===== src/rtl/sar_pkg.sv =====
// Shared definitions for the SAR code-bus reader: code word type, the
// phase-0 trial code and the phase counter width helper.
package sar_pkg;

    localparam int SAR_N     = 2;
    localparam int SAR_DEPTH = 4;

    typedef logic [SAR_N-1:0] code_t;

    // The SAR always starts a conversion by trialling the MSB alone.
    localparam code_t PHASE0_CODE = code_t'(1 << (SAR_N - 1));

    // Bits needed to count phases 0..n.
    function automatic int phase_width(input int n);
        return $clog2(n + 1);
    endfunction

    // Code the SAR drives in phase 0 for an n-bit converter.
    function automatic int trial_code(input int n);
        return 1 << (n - 1);
    endfunction

endpackage


===== src/rtl/sar_code_fifo.sv =====
// Small circular-buffer FIFO with first-word-fall-through output.
// Output data is forced to zero while empty so reset and drained states
// present a clean bus.
module sar_code_fifo #(
    parameter int WIDTH = 2,
    parameter int DEPTH = 4
) (
    input  logic                     clk,
    input  logic                     rst,
    input  logic                     push,
    input  logic                     pop,
    input  logic [WIDTH-1:0]         din,
    output logic [WIDTH-1:0]         dout,
    output logic                     full,
    output logic                     empty,
    output logic [$clog2(DEPTH):0]   level
);

    localparam int AW = $clog2(DEPTH);
    localparam int LW = AW + 1;

    logic [WIDTH-1:0] mem [DEPTH];
    logic [AW-1:0]    wr_ptr_reg;
    logic [AW-1:0]    rd_ptr_reg;
    logic [LW-1:0]    level_reg;
    logic             do_push;
    logic             do_pop;

    assign empty   = (level_reg == '0);
    assign full    = (level_reg == LW'(DEPTH));
    // Pops on an empty buffer are ignored; a push into a full buffer only
    // succeeds if a pop frees a slot on the same edge.
    assign do_pop  = pop & ~empty;
    assign do_push = push & (~full | do_pop);
    assign level   = level_reg;
    assign dout    = empty ? '0 : mem[rd_ptr_reg];

    // Storage array: written on accepted pushes, no reset needed.
    always_ff @(posedge clk) begin
        if (do_push) begin
            mem[wr_ptr_reg] <= din;
        end
    end

    // Pointer and occupancy bookkeeping.
    always_ff @(posedge clk or negedge rst) begin
        if (!rst) begin
            wr_ptr_reg <= '0;
            rd_ptr_reg <= '0;
            level_reg  <= '0;
        end else begin
            if (do_push) begin
                wr_ptr_reg <= wr_ptr_reg + AW'(1);
            end
            if (do_pop) begin
                rd_ptr_reg <= rd_ptr_reg + AW'(1);
            end
            level_reg <= level_reg + LW'(do_push) - LW'(do_pop);
        end
    end

endmodule


===== src/rtl/sar_code_reader.sv =====
// Consumer of the SAR code bus: tracks the conversion phase locally,
// captures the result code at the end of each conversion into a FIFO,
// strobes the sampler and flags phase misalignment and dropped results.
module sar_code_reader
    import sar_pkg::*;
#(
    parameter int N     = SAR_N,
    parameter int DEPTH = SAR_DEPTH
) (
    input  logic                     clk,
    input  logic                     rst,
    input  logic [N-1:0]             dac_code,
    output logic                     rd_valid,
    output logic [N-1:0]             rd_data,
    input  logic                     rd_ready,
    output logic                     sample_strobe,
    output logic [$clog2(DEPTH):0]   level,
    output logic                     overflow,
    output logic                     sync_err,
    input  logic                     clr_flags
);

    localparam int             PW         = phase_width(N);
    localparam logic [PW-1:0]  LAST_PHASE = PW'(N);
    localparam logic [N-1:0]   TRIAL0     = N'(trial_code(N));

    logic [PW-1:0] phase_reg;
    logic [PW-1:0] phase_next;
    logic          strobe_reg;
    logic          overflow_reg;
    logic          sync_err_reg;
    logic          push;
    logic          pop;
    logic          full;
    logic          empty;
    logic          drop;
    logic          sync_miss;

    assign push      = (phase_reg == LAST_PHASE);
    assign pop       = ~empty & rd_ready;
    assign drop      = push & full & ~pop;
    assign sync_miss = (phase_reg == '0) && (dac_code != TRIAL0);

    assign rd_valid      = ~empty;
    assign sample_strobe = strobe_reg;
    assign overflow      = overflow_reg;
    assign sync_err      = sync_err_reg;

    // Next phase: count 0..N and wrap; a bad phase-0 code is still treated
    // as the start of a conversion, so the next cycle is always phase 1.
    always_comb begin
        phase_next = phase_reg + PW'(1);
        if (phase_reg == LAST_PHASE) begin
            phase_next = '0;
        end
        if (sync_miss) begin
            phase_next = PW'(1);
        end
    end

    // Phase counter, sampler strobe and sticky status flags.
    always_ff @(posedge clk or negedge rst) begin
        if (!rst) begin
            phase_reg    <= '0;
            strobe_reg   <= 1'b0;
            overflow_reg <= 1'b0;
            sync_err_reg <= 1'b0;
        end else begin
            phase_reg    <= phase_next;
            strobe_reg   <= (phase_next == LAST_PHASE);
            // A new event beats a simultaneous clear.
            overflow_reg <= (overflow_reg & ~clr_flags) | drop;
            sync_err_reg <= (sync_err_reg & ~clr_flags) | sync_miss;
        end
    end

    sar_code_fifo #(
        .WIDTH (N),
        .DEPTH (DEPTH)
    ) u_fifo (
        .clk   (clk),
        .rst   (rst),
        .push  (push),
        .pop   (pop),
        .din   (dac_code),
        .dout  (rd_data),
        .full  (full),
        .empty (empty),
        .level (level)
    );

endmodule


===== config.mk =====
export PLATFORM = asap7
export DESIGN_NAME = sar_code_reader
export DESIGN_NICKNAME = d
export VERILOG_FILES = /design/src/rtl/sar_pkg.sv /design/src/rtl/sar_code_fifo.sv /design/src/rtl/sar_code_reader.sv
export SDC_FILE = /design/constraint.sdc
export NUM_CORES = 1
export LEC_CHECK = 0
export BUFFER_PORTS_ARGS = -buffer_cell BUFx2_ASAP7_75t_R
export CAP_MARGIN = 5
export CORE_MARGIN = 1
export CORE_UTILIZATION = 42
export CORNER = BC
export DETAILED_ROUTE_END_ITERATION = 7
export PLACE_DENSITY = 0.7
export SYNTH_ARGS = -nofsm -noshare
export SYNTH_HDL_FRONTEND = slang
export SYNTH_SLANG_ARGS = --single-unit

===== constraint.sdc =====
# times in ps, capacitances in fF
create_clock -name clk -period 200 [get_ports clk]
set_input_delay 60 -clock clk [delete_from_list [all_inputs] [get_ports clk]]
set_output_delay 60 -clock clk [all_outputs]
set_load 1 [all_outputs]

# ---- Word level (Yosys, flattened, before mapping)
# Memories as Yosys holds them, arrays and structs flattened.
# Index checks and enable logic that the tools add are counted.
dict set report classes {
  bitwise 14
  muxes 5
  addsub 5
  n_eq_ne 4
  reduce_logical 3
}
# cell n
set ops {}
lappend ops {{$and 1x1->1} 7}
lappend ops {{$add 2x1->2 const B} 3}
lappend ops {{$mux 2} 3}
lappend ops {{$eq 2x2->1 const B} 2}
lappend ops {{$not 1->1} 4}
lappend ops {{$add 3x1->3} 1}
lappend ops {{$eq 3x3->1 const B} 1}
lappend ops {{$logic_not 3->1} 1}
lappend ops {{$or 1x1->1} 3}
lappend ops {{$sub 3x1->3} 1}
lappend ops {{$logic_not 2->1} 1}
lappend ops {{$mux 1} 2}
lappend ops {{$ne 2x2->1 const B} 1}
lappend ops {{$logic_and 1x1->1} 1}
dict set report totals {
  n_memories 1
  mem_bits_rw 8
  in_bits 6
  wordCells 39
  out_inout_bits 9
  register_bits 12
}
# name words width read_ports rd_ports_with_merged_regs wr line_no
set mem_list {}
lappend mem_list {u_fifo.mem 4 2 1 0 1 sar_code_fifo.sv:22} ;# logic [WIDTH-1:0] mem [DEPTH];

# ---- Logic depth before layout (Yosys ltp)
# Gate-level depths: netlist (run 1).
dict set report depth {
  ltp_word 8
  mapped_depth 8
  depth_no_buf 7
}

# ---- Modules after synthesis
# Synthesis (run 1) repeated with hierarchy kept, for this count alone.
dict set report hier_totals {
  hier_cells 110
  hier_area_um2 14.886
}
# module instances cells_per_inst area_per_inst_um2 seq_area_each_um2
set by_module_without_submodules {}
lappend by_module_without_submodules {sar_code_fifo 1 91 12.203 4.986}
lappend by_module_without_submodules {sar_code_reader 1 19 2.683 1.516}

# ---- Least setup slack after synthesis (run 1)
# OpenSTA, ideal clock, no wires.
dict set report synth_timing {
  path_type {reg-to-reg}
  start {register u_fifo.level_reg[1] (netlist: u_fifo.level[1])}
  end {register u_fifo.level_reg[2] (netlist: u_fifo.level[2])}
  period_less_slack_ps 217.0
  arrival_ps 202.3
  n_path_buf 0
  required_ps 185.3
  setup_time_ps 14.7
  path_stages_with_launch 8
  path_slack_ps -17.0
  cell_sequence {DFFASRHQNx1 NAND3x2 NAND3x1 OAI21x1 AND2x2 FAx1 XNOR2x2 XNOR2x2}
}
dict set report synth_via {
  elab_chain_cells 8
  elab_cells_between_ends 10
  classes_between {add/sub (2); eq/ne (1); bitwise (6); reduce/logical (1)}
}
# item line_no
set synth_rtl {}
lappend synth_rtl {{from (decl)} sar_code_fifo.sv:25} ;# logic [LW-1:0] level_reg;
lappend synth_rtl {{from (signal assigned)} sar_code_fifo.sv:58} ;# level_reg <= level_reg + LW'(do_push) - LW'(do_pop);
lappend synth_rtl {{$logic_not 3->1 *} sar_code_fifo.sv:29} ;# assign empty = (level_reg == '0);
lappend synth_rtl {{$not 1->1 *} n/a}
lappend synth_rtl {{net rd_valid} sar_code_reader.sv:13} ;# output logic rd_valid,
lappend synth_rtl {{$and 1x1->1} sar_code_reader.sv:40} ;# assign pop = ~empty & rd_ready;
lappend synth_rtl {{$and 1x1->1 *} sar_code_fifo.sv:33} ;# assign do_pop = pop & ~empty;
lappend synth_rtl {{$or 1x1->1} sar_code_fifo.sv:34} ;# assign do_push = push & (~full | do_pop);
lappend synth_rtl {{$and 1x1->1} sar_code_fifo.sv:34}
lappend synth_rtl {{$add 3x1->3} sar_code_fifo.sv:58}
lappend synth_rtl {{$sub 3x1->3 *} sar_code_fifo.sv:58}
# The timed path passes the listed nets; every way through them passes the cells marked *.
# A chain may end at the register's enable or synchronous reset.

# ---- Final worst setup path (run 1)
dict set report layout_timing {
  start {register u_fifo.rd_ptr_reg[1]}
  end {output port rd_data[1]}
}
dict set report layout_via {
  elab_chain_cells 2
}
# item line_no
set layout_rtl {}
lappend layout_rtl {{from (decl)} sar_code_fifo.sv:24} ;# logic [AW-1:0] rd_ptr_reg;
lappend layout_rtl {{from (signal assigned)} sar_code_fifo.sv:56} ;# rd_ptr_reg <= rd_ptr_reg + AW'(1);
lappend layout_rtl {{$mem_v2 4x2} n/a}
lappend layout_rtl {{$mux 2} sar_code_fifo.sv:36} ;# assign dout = empty ? '0 : mem[rd_ptr_reg];
lappend layout_rtl {{to (decl)} sar_code_reader.sv:14} ;# output logic [N-1:0] rd_data,
# Every way passes these cells.

==> metrics, run 1 <==
routability congestion estimate from global placement approximately 0.49; maximum vdd drop 25,700 uV; post-synthesis area per instance between 0.1 and 0.15 sq um; Worst Setup Start Kind flop; proportion of netlist area held by the largest area contributor 29.7%; PwrDens between 40,000 and 50,000 nW/um^2; Fin Clk Skew approximately 2.5 ps; total of warnings raised by yosys 1; global route total overflow 0; sort of element at the end of the critical path output pin; register area share after synthesis approximately 46%; die outline width around 8 um; number of cell rows 21; final WL 240 um; core region area between 30 and 40 sq um; max-cap violation count 0; maximum number of pins on one net before global-route repair 12; clock transition at the register clock pins on the worst setup and hold paths after CTS 24 ps; worst max-slew margin expressed relative to the limit between 80% and 90%; global-route wire length before repair between 300 and 400 um; half-perimeter wire length after placement between 150 and 200 um; number of global-route vias before repair approximately 950; total negative slack for setup checks -47.4 ps; overall power just over 0.8 mW; GR Util All Layers between 5 and 6%; setup repair after global routing missed its margin true; First-pass DRT Iterations 2; final routed wire length divided by cell count roughly 1.3 um; crit-path max FO 9; Die ar. ~61 sq um; Seq cells post-synth 19; largest buffer count on any clock path 2; Routed Antenna Nets 0; max FFs per register 8; via count normalized by instance count between 5 and 6; synth top area cells DFFASRHQNx1_ASAP7_75t_R, DFFHQNx1_ASAP7_75t_R, INVx1_ASAP7_75t_R, XNOR2x2_ASAP7_75t_R, AND4x1_ASAP7_75t_R; startpoint-to-endpoint class of the critical path reg -> out; count of hold-fix buffers inserted at cts 0; class of the worst hold path in -> async; achievable clock frequency approximately 4600 MHz; I/O pin cnt 15; summed instance area of the synthesized netlist roughly 14 sq um; Num Clock Sinks 19; worst path required time around 140 ps; final net count between 100 and 150; Port-buffer cells 14; gate count after technology mapping between 90 and 100; final critical delay including setup and external delays about 220 ps; cell taking the most area after synthesis DFFASRHQNx1_ASAP7_75t_R; status finished with violations; Leakage roughly 11 nW; Hold Fails Final Rpt 0; floorplan die height slightly below 8 um; latest clock arrival within the worst-skew pair roughly 34 ps; violation count after the first detailed-route iteration 23; share of cells above drive strength 1 45.7%; number of distinct library cell variants in the gate-level netlist after synthesis 28; total vias in the final route just under 1,000; Setup Viol. Count Final 3; starting density of the core between 40% and 50%; slack of the critical path -18.4 ps; root buf cell BUFx2_ASAP7_75t_R; clock tree from TritonCTS done; violated checks setup timing; worst hold slack roughly 23 ps; H-tree depth reported by CTS 1; max-slew violation count 0; area grow syn2layout 34.4%; number of remaining DRC errors 0; crit path DAT roughly 160 ps; measured slew at the worst slew-check pin around 45 ps; diode insertion count for antenna repair 0; cts bufs inserted 3; share of the clock period used by the worst path 109%
-- layout make-up --
class                   instances  area, sq um
repair buffers                 33         2.96
fillers                       180         13.6
flip-flops and latches         19         6.50
multi-input cells              55         6.46
inverters                      18        0.816
tie cells                      11        0.481
clock buffers                   4        0.452
well taps                      42         1.22
-- worst paths after layout --
check                                          start              endpoint  slack [ps]  cells after the start
worst max-delay path            u_fifo.rd_ptr_reg[1]            rd_data[1]         -18                      5
worst min-delay path                             rst              overflow          23                      1
worst max register to register       u_fifo.level[2]       u_fifo.level[2]         -11                      7
max in group asynchronous                        rst  u_fifo.rd_ptr_reg[1]         166                      1
min in group clk                    u_fifo.mem[1][1]      u_fifo.mem[1][1]          38                      1
worst min register to register      u_fifo.mem[1][1]      u_fifo.mem[1][1]          38                      1
-- routing by layer --
layer  up-vias  wire [um]  GRT usage (%)
M1         394          -              -
M2         537         87           9.95
M3          37        125           10.8
M4          11         16           2.10
M5           0         10           2.47
M6           0          0              0
M7           -          0              0
-- Yosys cell counts (all sizes together) --
master	instances
AND2	2
AND3	2
AND4	6
AO21	5
AO32	1
AOI21	4
BUF	4
DFFASRHQN	11
DFFHQN	8
FA	1
INV	18
NAND2	6
NAND3	2
NOR2	4
OA21	5
OA211	5
OAI21	1
OR2	1
OR4	3
OR5	2
TIEHI	1
XNOR2	4
XOR2	1
-- through the flow --
step,cell area (sq um),cells,utilization (%),worst slack [ps]
finish,18.9,182,58.2,-18.4
global route,18.9,182,58.2,-22.8
CTS,18.7,181,57.8,-18.7
detailed placement,17.8,173,54.8,-12.0
global placement,17.8,173,54.8,-6.96
floorplan,14.7,107,-,-13.0
-- cells in the final DEF (no fill, tap or decap), drive strengths merged, types with 3 or more instances in the layout --
master / synthesis / layout
AO21: 5 / 5
INV: 18 / 18
AND4: 6 / 6
NOR2: 4 / 4
DFFHQN: 8 / 8
TIEHI: 1 / 11
NAND2: 6 / 6
OA21: 5 / 5
OA211: 5 / 5
OR4: 3 / 3
DFFASRHQN: 11 / 11
BUF: 4 / 37
AOI21: 4 / 4
XNOR2: 4 / 4
-- cell families after synthesis --
kind of cell,count (synthesis),share of synthesized area (%)
other,1,0.311
buffers and inverters,22,8.82
xor gates and xnor gates,5,5.71
adders and majority gates,1,1.45
AOI/OAI and AO/OA,21,16.3
and+or+nand+nor,28,21.2
DFF,19,46.3
-- critical path, cell delays in order (launching register included) --
cell                     delay (ps)
DFFASRHQNx1_ASAP7_75t_R          45
BUFx6f_ASAP7_75t_R               17
NAND2x1_ASAP7_75t_R               6
OA211x2_ASAP7_75t_R              25
OA21x2_ASAP7_75t_R               17
BUFx3_ASAP7_75t_R                12
-- power breakdown --
group | switching (mW) | total, mW | internal, mW | leakage, nW
Sequential | 0.0432 | 0.280 | 0.236 | 2.52
Combinational | 0.185 | 0.437 | 0.252 | 7.69
Clock | 0.0460 | 0.100 | 0.0541 | 0.359
-- repair_timing --
| action | 4_1_cts | 5_1_grt |
|---|---|---|
| pin swaps | 2 | 0 |
| setup buffers | 4 | 1 |
| resized for setup | 6 | 1 |
| setup endpoints to repair | 4 | 4 |
No activity file was read; power rests on OpenSTA's default activity.
==> inputs of run 2 (changes only) <==
--- a/config.mk
+++ b/config.mk
@@ -7,7 +7,7 @@
 export LEC_CHECK = 0
 export BUFFER_PORTS_ARGS = -buffer_cell BUFx2_ASAP7_75t_R
 export CAP_MARGIN = 5
-export CORE_MARGIN = 1
+export CORE_MARGIN = 3
 export CORE_UTILIZATION = 42
 export CORNER = BC
 export DETAILED_ROUTE_END_ITERATION = 7
==> run 2 against run 1 <==
The flow still finishes with violations (setup timing). Register-to-register slack better by 4 ps. First-iteration DRC count is 65% lower. Sequential cell count stayed put. Die area is 130% higher. Clock skew is 0.13 ps lower. Combinational power is 9.2% higher. Hold slack better by 0.097 ps. Clock power is 24% lower. Setup slack worse by 1.0 ps. Non-clock buffer count is 4 higher. Final cell count is 1.1% higher. Power is 2.2% higher.
==> metrics, run 2 (same netlist as run 1, synthesis figures left out) <==
status finished with violations; violated checks setup timing; GR peak layer M3; Setup Viol. Count Final 3 (unchanged); starting density of the core 45.5% (+2.2 points); FILL cells 166 (-7.8%); H-tree depth reported by CTS 1 (unchanged); startpoint-to-endpoint class of the critical path reg -> out; crit path DAT 159 ps (about the same); final routed wire length divided by cell count 1.49 um (+13%); worst max-slew margin expressed relative to the limit 86.2% (about the same); M2 usage in global routing 4.84% (-5.1 points); commonest cells after routing, fill and taps aside BUFx3_ASAP7_75t_R, INVx1_ASAP7_75t_R, BUFx2_ASAP7_75t_R; I/O pin cnt 15 (unchanged); violation count after the first detailed-route iteration 8 (-65%); area grow syn2layout 36.9%; max-cap violation count 0 (unchanged); measured slew at the worst slew-check pin 44.3 ps (-0.251 ps); routability congestion estimate from global placement 0.463 (-4.9%); sort of element at the end of the critical path output pin; largest buffer count on any clock path 2 (unchanged); max-slew violation count 0 (unchanged); Num Clock Sinks 19 (unchanged); GR Util All Layers 2.44% (-2.7 points); core region area 30.9 sq um (-4.8%); Port-buffer cells 14 (unchanged); PwrDens 43,400 nW/um^2 (+0.37%); worst path required time 140 ps (about the same); die outline width 11.8 um (+51%); floorplan die height 11.8 um (+51%); Die ar. 139 sq um (+130%); number of cell rows 20 (-4.8%); root buf cell BUFx2_ASAP7_75t_R; Worst Setup Start Kind flop; latest clock arrival within the worst-skew pair 33 ps (about the same); count of hold-fix buffers inserted at cts 0 (unchanged); crit-path max FO 9 (unchanged); overall power 0.835 mW (+2.2%); Seq. cell area 6.50 sq um (unchanged); global-route wire length before repair 432 um (+10%); max FFs per register 8 (unchanged); slack of the critical path -19.5 ps (-1.05 ps); global route total overflow 0 (unchanged); M4 track utilization from global routing 1.27% (-0.83 points); maximum vdd drop 20,300 uV (-21%); diode insertion count for antenna repair 0 (unchanged); achievable clock frequency 4560 MHz (-0.48%); clock tree from TritonCTS done; total vias in the final route 1,001 (+2.2%); First-pass DRT Iterations 2 (unchanged); pre-CTS worst setup slack -8.80 ps (+3.17 ps); clock transition at the register clock pins on the worst setup and hold paths after CTS 24 ps (about the same); number of remaining DRC errors 0 (unchanged); Fin Clk Skew 2.35 ps (-0.127 ps); share of cells above drive strength 1 47.9% (+2.2 points); most common library cell in the layout ignoring fill and taps BUFx3_ASAP7_75t_R; Leakage 10.9 nW (+3.0%); final WL 274 um (+14%); setup repair after global routing missed its margin true; Hold Fails Final Rpt 0 (unchanged); cts bufs inserted 3 (unchanged); share of the clock period used by the worst path 110% (+0.52 points); M3 Use GR 4.86% (-6.0 points); class of the worst hold path in -> async; maximum number of pins on one net before global-route repair 12 (unchanged); half-perimeter wire length after placement 218 um (+16%); final critical delay including setup and external delays 219 ps (+1.05 ps); number of global-route vias before repair 940 (-0.95%); final net count 152 (+2.7%); via count normalized by instance count 5.44 (+1.1%); Routed Antenna Nets 0 (unchanged); area of the multi-input gates 6.46 sq um (unchanged)
-- run 2: cell count changes in the layout (fill, tap and decap cells not counted) --
cell                previous run  this run
BUFx3_ASAP7_75t_R             18        21
INVx2_ASAP7_75t_R              2         3
BUFx4f_ASAP7_75t_R             0         1
BUFx4_ASAP7_75t_R              0         1
INVx1_ASAP7_75t_R             16        15
BUFx6f_ASAP7_75t_R             4         6
BUFx12_ASAP7_75t_R             1         0
BUFx2_ASAP7_75t_R             14        12
-- run 2: final timing paths --
kind | from | to | slack, ps | cells after the start
max | u_fifo.rd_ptr_reg[1] | rd_data[1] | -19 | 5
min | rst | sync_err | 23 | 1
max reg2reg | u_fifo.level[1] | u_fifo.level[2] | -7 | 8
min reg2reg | u_fifo.mem[0][1] | u_fifo.mem[0][1] | 38 | 1
max in group asynchronous | rst | u_fifo.rd_ptr_reg[1] | 166 | 1
min in group clk | u_fifo.mem[0][1] | u_fifo.mem[0][1] | 38 | 1
-- run 2: repair_timing --
action | CTS | global route
setup buffers | 5 | 4
setup endpoints to repair | 4 | 6
cloned | 0 | 0
gates resized for setup | 5 | 10
pin swaps | 1 | 1
-- run 2: area by class of cell --
class,instances,share of cell area (%)
Multi-Input combinational cell,55,33.6
Tie cell,11,2.50
Clock buffer,4,1.67
Timing Repair Buffer,37,18.1
Tap cell,40,6.06
Inverter,18,4.32
Sequential cell,19,33.8
-- run 2: through the flow --
stage / hold slack, ps / TNS [ps] / instances / instance area (sq um) / utilization [%]
6_report: 23.5 / -45.4 / 184 / 19.2 / 62.3
3_3_place_gp: 37.7 / -6.99 / 171 / 17.7 / 57.3
3_5_place_dp: 37.6 / -8.80 / 171 / 17.7 / 57.3
5_1_grt: 22.5 / -66.2 / 184 / 19.2 / 62.3
4_1_cts: 23.2 / -47.2 / 180 / 18.6 / 60.3
2_1_floorplan: 35.5 / -13.0 / 107 / 14.7 / -
-- run 2: power by group --
part | internal (mW) | switching (mW)
combinational | 0.284 | 0.193
clock | 0.0322 | 0.0438
sequential | 0.236 | 0.0460
total | 0.552 | 0.283
-- run 2: critical path, cell delays in order, from the launching register on --
cell and delay [ps]:
DFFASRHQNx1_ASAP7_75t_R 45, BUFx6f_ASAP7_75t_R 17, NAND2x1_ASAP7_75t_R 6, OA211x2_ASAP7_75t_R 25
OA21x2_ASAP7_75t_R 17, BUFx3_ASAP7_75t_R 13
-- run 2: routing by layer --
layer / vias up / wire length [um] / part of all wire [%]
M7: - / 0 / 0
M2: 543 / 104 / 38
M1: 402 / - / -
M3: 46 / 133 / 49
M5: 0 / 11 / 4.0
M6: 0 / 0 / 0
M4: 10 / 25 / 9.1
==> inputs of run 3 (changes only) <==
--- a/config.mk
+++ b/config.mk
@@ -7,7 +7,7 @@
 export LEC_CHECK = 0
 export BUFFER_PORTS_ARGS = -buffer_cell BUFx2_ASAP7_75t_R
 export CAP_MARGIN = 5
-export CORE_MARGIN = 3
+export CORE_MARGIN = 1.2
 export CORE_UTILIZATION = 42
 export CORNER = BC
 export DETAILED_ROUTE_END_ITERATION = 7
==> run 3 against run 2 <==
The run still ends with setup timing unresolved. Sequential share of layout area up 0.57 points. Final area down 1.7%. Final cell count decreased by 1.6%. Routed wire length shrank 13%. Clock skew rose by 0.47 ps. Register-to-register slack worse by 2 ps. Hold slack lost 0.11 ps. Global-route usage increased by 2.1 points. Setup slack better by 1.1 ps. Sequential power is essentially flat. Fmax rose by 0.49%. Die area down 52%. Largest power group unchanged.
==> metrics, run 3 (same netlist as run 1, synthesis figures left out) <==
Inst Count DP 171 (unchanged); Num Clock Sinks 19 (unchanged); sort of element at the end of the critical path output pin; worst path required time 140 ps (about the same); number of global-route vias before repair 930 (-1.1%); routability congestion estimate from global placement 0.459 (-0.86%); Setup Viol. Count Final 4 (+1); share of the clock period used by the worst path 109% (-0.54 points); global route total overflow 0 (unchanged); maximum vdd drop 16,900 uV (-17%); crit-path max FO 9 (unchanged); I/O pin cnt 15 (unchanged); floorplan die height 8.18 um (-31%); final routed wire length divided by cell count 1.31 um (-12%); delay-heaviest family, CP flip-flops; total vias in the final route 986 (-1.5%); global-route wire length before repair 395 um (-8.6%); worst stage delay on the critical path 45 ps (about the same); origin of the critical flop-to-flop path u_fifo.level[2]; crit path DAT 158 ps (about the same); area grow syn2layout 34.6%; most common library cell in the layout ignoring fill and taps BUFx3_ASAP7_75t_R; die outline width 8.18 um (-31%); core region area 30.9 sq um (unchanged); commonest cells after routing, fill and taps aside BUFx3_ASAP7_75t_R, INVx1_ASAP7_75t_R, BUFx2_ASAP7_75t_R; Leakage 10.5 nW (-3.3%); maximum number of pins on one net before global-route repair 12 (unchanged); Reg2Reg Depth 7 (-1); Worst Setup Start Kind flop; setup repair after global routing missed its margin true; half-perimeter wire length after placement 185 um (-15%); violation count after the first detailed-route iteration 7 (-1); First-pass DRT Iterations 2 (unchanged); violated checks setup timing; overall power 0.803 mW (-3.8%); worst max-slew margin expressed relative to the limit 86.7% (+0.54 points); Worst Setup SP u_fifo.rd_ptr_reg[1]; clock transition at the register clock pins on the worst setup and hold paths after CTS 24 ps (about the same); measured slew at the worst slew-check pin 42.6 ps (-1.72 ps); diode insertion count for antenna repair 0 (unchanged); cell-by-cell trace of the critical path BUFx6f, NAND2x1, OA211x2, OA21x2, BUFx3; final net count 149 (-2.0%); H-tree depth reported by CTS 1 (unchanged); via count normalized by instance count 5.45 (+0.13%); Die ar. 67.0 sq um (-52%); share of cells above drive strength 1 46.1% (-1.8 points); count of hold-fix buffers inserted at cts 0 (unchanged); slack of the critical path -18.4 ps (+1.08 ps); max-cap violation count 0 (unchanged); max FFs per register 8 (unchanged); largest buffer count on any clock path 2 (unchanged); FILL cells 162 (-2.4%); GR Util All Layers 4.58% (+2.1 points); root buf cell BUFx2_ASAP7_75t_R; latest clock arrival within the worst-skew pair 34 ps (about the same); endpoint of the most critical register-to-register path u_fifo.level[2]; library cell contributing the largest single delay on the critical path DFFASRHQNx1_ASAP7_75t_R; class of the worst hold path in -> async; clock tree from TritonCTS done; Routed Antenna Nets 0 (unchanged); number of cell rows 20 (unchanged); cts bufs inserted 3 (unchanged); number of remaining DRC errors 0 (unchanged); max-slew violation count 0 (unchanged); starting density of the core 45.5% (unchanged); number of cells in the finished layout apart from fillers 181 (-1.6%); Fin Clk Skew 2.82 ps (+0.471 ps); achievable clock frequency 4580 MHz (+0.49%); status finished with violations; Port-buffer cells 14 (unchanged); total negative slack for setup checks -45.3 ps (+0.0730 ps); final cell utilization of the core 61.2% (-1.0 points); final WL 238 um (-13%); final critical delay including setup and external delays 218 ps (-1.08 ps); Crit path buffers/inverters 2 (unchanged); startpoint-to-endpoint class of the critical path reg -> out; slack of the worst reg-to-reg path -9 ps (-2 ps); Hold Fails Final Rpt 0 (unchanged); PwrDens 42,500 nW/um^2 (-2.1%)
run 3: cell types whose count changed in the layout (fill, tap and decap cells not counted), sizes merged:
cell  before  now
INV       18   19
BUF       41   37
run 3: what timing repair did:
item / in CTS / in global routing
pin swaps: 1 / 0
cloned: 0 / 0
setup buffers: 5 / 2
endpoints found under the hold margin: 0 / 0
resized for setup: 10 / 4
setup endpoints to repair: 5 / 7
run 3: worst register-to-register path, stage delays in order (launching register included):
cell and delay, ps:
DFFASRHQNx1_ASAP7_75t_R 55, BUFx3_ASAP7_75t_R 21, OR2x2_ASAP7_75t_R 18, OA211x2_ASAP7_75t_R 24
AND2x4_ASAP7_75t_R 16, FAx1_ASAP7_75t_R 16, XNOR2x2_ASAP7_75t_R 28, XNOR2x2_ASAP7_75t_R 20
run 3: area by class of cell:
cell class,instances,area [sq um],share of cell area [%]
Multi-Input combinational cell,55,6.46,34.1
Tie cell,11,0.481,2.54
Clock buffer,3,0.219,1.16
Clock inverter,1,0.0437,0.231
Tap cell,40,1.17,6.16
Timing Repair Buffer,34,3.22,17.0
Inverter,18,0.831,4.39
Sequential cell,19,6.50,34.4
run 3: routing by layer:
| layer | up-vias | wire length, um | GRT usage (%) |
|---|---|---|---|
| M1 | 397 | - | - |
| M2 | 531 | 95 | 9.86 |
| M3 | 47 | 112 | 8.88 |
| M4 | 11 | 18 | 1.58 |
| M5 | 0 | 11 | 2.27 |
| M6 | 0 | 0 | 0 |
| M7 | - | 0 | 0 |
run 3: metrics by stage:
stage | setup WS (ps) | instance area (sq um) | hold slack [ps]
after global routing | -25.0 | 18.9 | 21.2
final | -18.4 | 18.9 | 23.4
after floorplan | -13.0 | 14.7 | 35.5
after global placement | -6.75 | 17.7 | 36.8
after detailed placement | -9.38 | 17.7 | 38.1
after CTS | -20.2 | 18.7 | 22.9
run 3: worst max path at each step:
stage,to,slack (ps),depth (start not counted)
2_1_floorplan,u_fifo.level[2],-13,7
6_report,rd_data[1],-18,5
5_1_grt,rd_data[1],-25,5
3_3_place_gp,u_fifo.level[2],-7,7
4_1_cts,rd_data[1],-20,5
3_5_place_dp,u_fifo.level[2],-9,7
run 3: power by group:
part           total (mW)  switching, mW  internal (mW)  leakage, nW
clock              0.0652         0.0435         0.0216        0.147
combinational       0.456          0.185          0.271         7.86
sequential          0.282         0.0454          0.236         2.52
total               0.803          0.274          0.529         10.5
